`src/rtl/samul_div_sequential_if.sv`:
```
// samul_div_sequential_if: start/busy/done handshake with operand and result bundle for the divider
interface samul_div_sequential_if #(parameter int WIDTH = 32);
  logic start;
  logic [2*WIDTH-1:0] dividend;
  logic [WIDTH-1:0] divisor;
  logic busy;
  logic done;
  logic [WIDTH-1:0] quotient;
  logic [WIDTH-1:0] remainder;
  logic div_by_zero;
  logic overflow;
  modport master (
    output start, dividend, divisor,
    input busy, done, quotient, remainder, div_by_zero, overflow
  );
  modport slave (
    input start, dividend, divisor,
    output busy, done, quotient, remainder, div_by_zero, overflow
  );
endinterface

```
`src/rtl/samul_div_sequential.sv`:
```
// samul_div_sequential: restoring 2W/W divider, one quotient bit per step; SAMUL_DIV_SLOW_STEP_EN steps every 4th clk
module samul_div_sequential #(parameter int WIDTH = 32) (
  input logic clk,
  input logic rst,
  samul_div_sequential_if.slave bus
);
  typedef enum logic {IDLE, RUN} state_t;
  localparam int CW = $clog2(WIDTH);
  state_t state;
  logic [WIDTH-1:0] r;
  logic [WIDTH-1:0] q;
  logic [WIDTH-1:0] d;
  logic [CW-1:0] cnt;
  logic [WIDTH:0] r_sh;
  logic [WIDTH:0] t;
  logic [WIDTH-1:0] r_nx;
  logic [WIDTH-1:0] q_nx;
  logic accept;
  logic step;
  logic last;
  logic [WIDTH-1:0] hi;
`ifdef SAMUL_DIV_SLOW_STEP_EN
  logic [1:0] sub;
  always_ff @(posedge clk or negedge rst)
    if (!rst) sub <= '0;
    else sub <= accept ? 2'd0 : sub + 2'd1;
  assign step = sub == 2'd3;
`else
  assign step = 1'b1;
`endif
  // partial remainder stays below divisor, so only the shifted trial needs the extra bit
  always_comb begin
    hi = bus.dividend[2*WIDTH-1:WIDTH];
    accept = state == IDLE && bus.start;
    r_sh = {r, q[WIDTH-1]};
    t = r_sh - {1'b0, d};
    r_nx = t[WIDTH] ? r_sh[WIDTH-1:0] : t[WIDTH-1:0];
    q_nx = {q[WIDTH-2:0], ~t[WIDTH]};
    last = step && cnt == CW'(WIDTH - 1);
  end
  always_ff @(posedge clk or negedge rst)
    if (!rst) begin
      state <= IDLE;
      r <= '0;
      q <= '0;
      d <= '0;
      cnt <= '0;
      bus.busy <= 1'b0;
      bus.done <= 1'b0;
      bus.quotient <= '0;
      bus.remainder <= '0;
      bus.div_by_zero <= 1'b0;
      bus.overflow <= 1'b0;
    end else begin
      bus.done <= 1'b0;
      if (accept) begin
        bus.div_by_zero <= bus.divisor == '0;
        bus.overflow <= bus.divisor != '0 && hi >= bus.divisor;
        if (bus.divisor == '0) begin
          bus.done <= 1'b1;
          bus.quotient <= '1;
          bus.remainder <= bus.dividend[WIDTH-1:0];
        end else if (hi >= bus.divisor) begin
          bus.done <= 1'b1;
          bus.quotient <= '1;
          bus.remainder <= '0;
        end else begin
          state <= RUN;
          bus.busy <= 1'b1;
          r <= hi;
          q <= bus.dividend[WIDTH-1:0];
          d <= bus.divisor;
          cnt <= '0;
        end
      end else if (state == RUN && step) begin
        r <= r_nx;
        q <= q_nx;
        cnt <= cnt + 1'b1;
        if (last) begin
          state <= IDLE;
          bus.busy <= 1'b0;
          bus.done <= 1'b1;
          bus.quotient <= q_nx;
          bus.remainder <= r_nx;
        end
      end
    end
endmodule
```
`src/flat_wrapper.sv`:
```
// flat-port wrapper written by rule: the top's interface ports become plain ports
module samul_div_sequential_flat 
#(parameter int WIDTH = 32)
  (clk, rst, bus_start, bus_dividend, bus_divisor, bus_busy, bus_done, bus_quotient, bus_remainder, bus_div_by_zero, bus_overflow);
  samul_div_sequential_if #(.WIDTH(WIDTH)) bus_i ();
  input logic clk;
  input logic rst;
  input wire logic [$bits(bus_i.start)-1:0] bus_start;
  input wire logic [$bits(bus_i.dividend)-1:0] bus_dividend;
  input wire logic [$bits(bus_i.divisor)-1:0] bus_divisor;
  output wire logic [$bits(bus_i.busy)-1:0] bus_busy;
  output wire logic [$bits(bus_i.done)-1:0] bus_done;
  output wire logic [$bits(bus_i.quotient)-1:0] bus_quotient;
  output wire logic [$bits(bus_i.remainder)-1:0] bus_remainder;
  output wire logic [$bits(bus_i.div_by_zero)-1:0] bus_div_by_zero;
  output wire logic [$bits(bus_i.overflow)-1:0] bus_overflow;
  assign bus_i.start = bus_start;
  assign bus_i.dividend = bus_dividend;
  assign bus_i.divisor = bus_divisor;
  assign bus_busy = bus_i.busy;
  assign bus_done = bus_i.done;
  assign bus_quotient = bus_i.quotient;
  assign bus_remainder = bus_i.remainder;
  assign bus_div_by_zero = bus_i.div_by_zero;
  assign bus_overflow = bus_i.overflow;
  samul_div_sequential #(.WIDTH(WIDTH)) u_core (.clk(clk), .rst(rst), .bus(bus_i));
endmodule
```
`config.mk`:
```
export PLATFORM = ihp-sg13g2
export DESIGN_NAME = samul_div_sequential_flat
export DESIGN_NICKNAME = d
export VERILOG_FILES = /design/src/rtl/samul_div_sequential_if.sv /design/src/rtl/samul_div_sequential.sv /design/src/flat_wrapper.sv
export SDC_FILE = /design/constraint.sdc
export NUM_CORES = 1
export LEC_CHECK = 0
export BUFFER_PORTS_ARGS = -buffer_cell sg13g2_buf_1
export CAP_MARGIN = 30
export CORE_AREA = 25 25 163 269
export CTS_CLUSTER_DIAMETER = 200
export DETAILED_ROUTE_END_ITERATION = 6
export DIE_AREA = 0 0 188 294
export HOLD_SLACK_MARGIN = 0.1
export PLACE_DENSITY = 0.89
export SYNTH_ARGS = -nofsm -noshare
export SYNTH_HDL_FRONTEND = slang
export SYNTH_SLANG_ARGS = --single-unit
```
`constraint.sdc`:
```
create_clock -name clk -period 6.6 [get_ports clk]
set_input_delay 1.32 -clock clk [delete_from_list [all_inputs] [get_ports clk]]
set_output_delay 1.32 -clock clk [all_outputs]
set_load 0.05 [all_outputs]
```
==> After elaboration in Yosys (flattened, before gate mapping) <==
Index checks and enable logic that the tools add are counted.
{ "word_totals": {"reg_bits": 170, "input_bits": 99, "output_inout_bits": 68, "wordCells": 69} }
{ "classes": {"addsub": 2, "magnitude_cmp": 1, "n_eq_ne": 4, "n_mux": 36, "bitwise": 4, "n_reduce_logical": 11} }
{ "op_table": {"columns": ["operator", "n"], "rows": [
  ["$mux 32", 19],
  ["$sub 33x32->33", 1],
  ["$ge 32x32->1", 1],
  ["$logic_not 32->1", 1],
  ["$reduce_bool 32->1", 1],
  ["$mux 5", 4],
  ["$mux 1", 13],
  ["$reduce_and 3->1", 3],
  ["$add 5x1->5 const B", 1],
  ["$eq 5x5->1 const B", 1],
  ["$ne 2x2->1 const B", 2],
  ["$not 1->1", 4],
  ["$reduce_and 4->1", 1],
  ["$reduce_bool 2->1", 2],
  ["$ne 3x3->1 const B", 1],
  ["$logic_and 1x1->1", 2],
  ["$reduce_and 2->1", 1]
]} }

==> Longest topological paths before layout <==
{ "depth": {"word_depth": 5, "mapped_depth": 18, "mapped_depth_nobuf": 12} }

==> Least setup slack after synthesis <==
Ideal clock, no wire load.
{ "synth_timing": {"path_type": "input-to-reg", "start": "input bus_divisor[31]", "end": "register u_core.bus.remainder[16] (netlist name)", "setup_time_ns": 0.128, "arrival_time_ns": 2.860, "required_time_ns": 6.472, "slack_ns": 3.612, "path_stages": 14, "path_buffers": 4, "cell_sequence": "nor2b_1 > nor4_1 > nand4_1 > nor3_1 > and2_1 > a22oi_1 > or3_1 > buf_1 > a21o_1 > buf_1 > buf_1 > buf_2 > a22oi_1 > nand3_1"} }
{ "synth_between": {"elab_chain_cells": 3} }
{ "synth_rtl": {"columns": ["element", "line", "rtl"], "rows": [
  ["from (decl)", "flat_wrapper.sv:10", "input wire logic [$bits(bus_i.divisor)-1:0] bus_divisor;"],
  ["$ge 32x32->1 / $logic_not 32->1 (equally long branches)", "samul_div_sequential.sv:63, samul_div_sequential.sv:59", null],
  ["$ne 3x3->1 (no line) / $mux 32 (equally long branches)", null, null],
  ["$reduce_and 3->1 (no line) / $mux 32 (equally long branches)", null, null]
]} }
Several ways; a longest one is shown, not always the timed one.
A chain may end at the register's enable or synchronous reset.

==> Worst setup path after layout <==
{ "layout_timing": {"start": "input bus_divisor[14]", "end": "register u_core.q[10]"} }
{ "layout_between": {"elab_chain_cells": 3} }
{ "layout_rtl": {"columns": ["element", "line", "rtl"], "rows": [
  ["$ge 32x32->1 / $logic_not 32->1 (equally long branches)", "samul_div_sequential.sv:63, samul_div_sequential.sv:59", null],
  ["$ne 2x2->1 (no line)", null, null],
  ["$reduce_and 3->1 (no line) (*)", null, null],
  ["to (signal assigned)", "samul_div_sequential.sv:71", "q <= bus.dividend[WIDTH-1:0];"],
  ["to (signal assigned)", "samul_div_sequential.sv:77", "q <= q_nx;"],
  ["to (decl)", "samul_div_sequential.sv:11", "logic [WIDTH-1:0] q;"]
]} }
Mark *: on every way between the ends. The rest lies on a longest branch, timed or not.

==> reports/metrics.csv <==
stage,metric,value,unit
grt,vias in the first global route,11200,
floorplan,Die X-Extent,188,um
critical_path,"Top cell by count, worst path",buf_1,
clock_network,clock latency reported for the late side of the worst-skew pair,370,ps
route,Metal3 wire length,22000,um
critical_path,launching point of the worst reg2reg path,u_core.r[0]$_DFFE_PN0P_,
synth,Post-Synthesis Net Count,1557,
timing,pin slew with the least headroom to its limit,666,ps
route,remaining antenna violation count,0,
timing,number of max-fanout violations in the final report,1,
critical_path,"critical path, cell by cell",buf_1 -> nor4_1 -> and2_1 -> nand4_1 -> nor2_1 -> nor2b_1 -> and2_1 -> a21oi_1 -> buf_1 -> buf_1 -> buf_1 -> buf_1 -> buf_1 -> nand2_1 -> o21ai_1,
route,DR WL Metal4,4820,um
synth,post-synthesis sequential element count,170,
synth,post-synthesis cell type count,34,
clock_network,TritonCTS buffer count,49,
route,detailed-route wire length,50000,um
route,vias per cell,7.00,
critical_path,crit start category,input pin,
grt,maximum number of pins on one net before global-route repair,17,
critical_path,worst setup path end,u_core.q[10]$_DFFE_PN0P_,
floorplan,Total Die Area,55300,um2
power_and_ir_drop,power per standard cell area,263,nW/um2
clock_network,clock tree from TritonCTS,built,
clock_network,clock-pin slew on the worst setup and hold paths,30,ps
synth,cell taking the most area after synthesis,dfrbpq_1,
power_and_ir_drop,static leakage power,761,nW
floorplan,Initial Utilization,63.0,%
power_and_ir_drop,Clk pwr share,17.5,%
route,number of remaining DRC errors,0,
critical_path,Critical Setup Path Class,input pin to register,
power_and_ir_drop,Peak VDD IR,6.49,mV
synth,Cells after Synth,1458,
synth,ys flop type,dfrbpq_1,
critical_path,CP Data Required Time,6830,ps
route,final routed wire length divided by cell count,29.5,um
timing,"Min Clock Period, post-route",3680,ps
grt,initial antenna violation count,0,
place,RePlAce Congestion,0.569,
route,number of optimization iterations in the first detailed-route pass,5,
timing,relative slew slack,73.5,%
critical_path,timing startpoint of the critical path,bus_divisor[14],
synth,cell area after technology mapping,20900,um2
power_and_ir_drop,part of the total power dissipated in combinational logic,44.5,%
status,result of the run,finished with violations,
floorplan,IO Count,167,
critical_path,arrival time worst endpoint,3910,ps
timing,post-route fraction of the period consumed by the critical path,55.7,%
min_path,Hold/Removal Path Class,register to register,
clock_network,CTS HTree Levels,5,
grt,wire length of the first global-routing pass,76900,um
layout,nets,1787,
grt,global routing usage summed across all routing layers,11.9,%
floorplan,Taps Inserted,0,
route,total number of vias,11900,
clock_network,CTS Root Cell,buf_8,
power_and_ir_drop,power spent charging and discharging nets,2.37,mW
timing,Worst Hold Margin,280,ps
synth,Yosys warning count,1,
synth,proportion of netlist area held by the largest area contributor,39.8,%
critical_path,cell count along the critical path,15,
route,DRC violation total after the first TritonRoute iteration,1080,
power_and_ir_drop,part of the power in registers,38.0,%
floorplan,core area,33200,um2
critical_path,element type at the critical path end,register,
clock_network,sink count of the clock tree,170,
floorplan,Placement Rows,64,
clock_network,Max clock buf depth,3,
place,input/output buffers,166,
floorplan,Vert. Die Dim,294,um
critical_path,largest delay contributor family on the critical path,simple AND/OR/NAND/NOR gates,
timing,final-report setup violation count,0,
clock_network,CTS-repair resized insts,0,
clock_network,number of hold buffers added after CTS,0,
place,hpwl dp,39600,um
timing,clk_skew,10.5,ps
critical_path,r2r endpoint,u_core.bus.remainder[12]$_DFFE_PN0P_,
job,maxcap violations,0,
critical_path,setup slack of the worst register-to-register path,2990,ps
timing,Setup TNS,0,ps
timing,peak clock frequency supported by timing,272,MHz
critical_path,count of cells along the worst register-to-register path,16,
layout,fraction of final layout cells with drive strength greater than 1,3.42,%
route,wire length on Metal2,23100,um
power_and_ir_drop,fraction of power spent switching nets,38.6,%
clock_network,number of post-CTS setup repair buffers,0,
layout,diode insertion count for antenna repair,0,
synth,Synth area leaders,"dfrbpq_1, o21ai_1, nand2_1",
timing,count of pins over their slew limit,0,
critical_path,standard cell with the maximum stage delay on the critical path,nand4_1,
timing,Final Hold Violating Endpoints,0,
critical_path,number of buffers and inverters on the critical path,6,
status,violated checks,fanout limit,
critical_path,peak per-stage delay on the critical path,300,ps
synth,average cell area after synthesis,14.4,um2
power_and_ir_drop,Int Pwr,3.77,mW
synth,sequential element share of the synthesized area,39.8,%
grt,total overflow reported by the global router,0,
critical_path,CP max FO,8,
layout,Area growth syn-to-layout,11.7,%
timing,setup repair after global routing missed its margin,false,
## through the flow
stage               power, mW  setup slack (ps)  instance area [um2]  instances  util (%)
floorplan                4.66              3610                20900       1458         -
global placement         4.88              2670                21800       1637      65.7
detailed placement       4.98              2570                21800       1637      65.7
CTS                      6.09              2940                23400       1696      70.4
global route             6.46              2680                23400       1696      70.4
finish                   6.14              2920                23400       1696      70.4
## per-layer routing
| metal | track usage [%] | up-vias | share of wire, % |
|---|---|---|---|
| Metal4 | 1.14 | 8 | 9.6 |
| Metal3 | 17.8 | 710 | 44 |
| Metal5 | 0 | - | 0.16 |
| Metal2 | 30.3 | 5428 | 46 |
| Metal1 | - | 5722 | - |
## power by group through the flow
stage,Sequential (mW),Clock [mW],Combinational [mW]
floorplan,2.44,0,2.21
global placement,2.32,0,2.56
detailed placement,2.33,0,2.65
CTS,2.33,1.07,2.68
global route,2.38,1.12,2.96
finish,2.33,1.07,2.73
## sequential cells by signal, indices dropped and copies added (netlist names)
register,cells
u_core.cnt,5
u_core.bus.quotient,32
u_core.bus.overflow,1
u_core.d,32
u_core.state,1
u_core.bus.remainder,32
u_core.q,32
u_core.r,32
u_core.bus.done,1
u_core.bus.busy,1
u_core.bus.div_by_zero,1
## worst reg2reg max path: cells and delay by family, from the launching register on
family / cells / stage delay [ps]
buffers and inverters: 5 / 1070
and+or+nand+nor: 6 / 1230
xor gates and xnor gates: 1 / 360
AOI/OAI and AO/OA: 4 / 590
DFF: 1 / 250
## worst min-delay path by stage
stage	slack [ps]	from	endpoint	depth (start not counted)
after floorplan	260	u_core.q[13]$_DFFE_PN0P_	u_core.q[13]$_DFFE_PN0P_	2
final	280	u_core.bus.quotient[11]$_DFFE_PN0P_	u_core.bus.quotient[11]$_DFFE_PN0P_	2
after global placement	270	u_core.bus.quotient[3]$_DFFE_PN0P_	u_core.bus.quotient[3]$_DFFE_PN0P_	2
after detailed placement	270	u_core.bus.quotient[27]$_DFFE_PN0P_	u_core.bus.quotient[27]$_DFFE_PN0P_	2
after global routing	300	u_core.bus.quotient[5]$_DFFE_PN0P_	u_core.bus.quotient[5]$_DFFE_PN0P_	2
after CTS	280	u_core.bus.quotient[3]$_DFFE_PN0P_	u_core.bus.quotient[3]$_DFFE_PN0P_	2
## final cells by class
| type | instances | area, um2 |
|---|---|---|
| Multi-Input combinational cell | 1039 | 10600 |
| Fill cell | 1559 | 9840 |
| Sequential cell | 170 | 8330 |
| Timing Repair Buffer | 314 | 2280 |
| Clock buffer | 49 | 1500 |
| Inverter | 114 | 621 |
| Clock inverter | 10 | 54.4 |
## layout by cell type (no fill, tap or decap), types with 8 or more instances in the layout
cell,n
buf_16,16
nor2b_1,47
nand4_1,52
a21oi_1,83
nor3_1,56
nand2b_1,45
and2_1,64
or3_1,8
and3_1,24
xnor2_1,25
a221oi_1,34
inv_1,124
or4_1,26
nor4_1,17
nor2_1,61
nand3_1,55
dfrbpq_1,170
nand2_1,107
buf_8,33
xor2_1,18
o21ai_1,136
mux2_1,22
or2_1,11
nand3b_1,49
a22oi_1,68
buf_1,314
a21o_1,18
## cell families (layout without fill, tap and decap cells)
group	count (synthesis)	after routing	synth area share [%]
AND/OR/NAND/NOR	634	634	29.1
buffers and inverters	249	487	9.62
flip-flops	170	170	39.8
AO/OA/AOI/OAI	340	340	16.5
multiplexers	22	22	1.91
XOR/XNOR	43	43	2.98
## cells in the mapped netlist (17+ instances only)
| cell type | instances |
|---|---|
| xor2_1 | 18 |
| a22oi_1 | 68 |
| or4_1 | 26 |
| and2_1 | 64 |
| nor4_1 | 17 |
| a21o_1 | 18 |
| xnor2_1 | 25 |
| nor2_1 | 61 |
| and3_1 | 24 |
| o21ai_1 | 136 |
| buf_1 | 99 |
| a21oi_1 | 83 |
| nand4_1 | 52 |
| nand2b_1 | 45 |
| a221oi_1 | 34 |
| nand3_1 | 55 |
| nand2_1 | 107 |
| nor2b_1 | 47 |
| mux2_1 | 22 |
| dfrbpq_1 | 170 |
| nand3b_1 | 49 |
| nor3_1 | 56 |
| inv_1 | 114 |
Power figures use the tool's default switching activity.
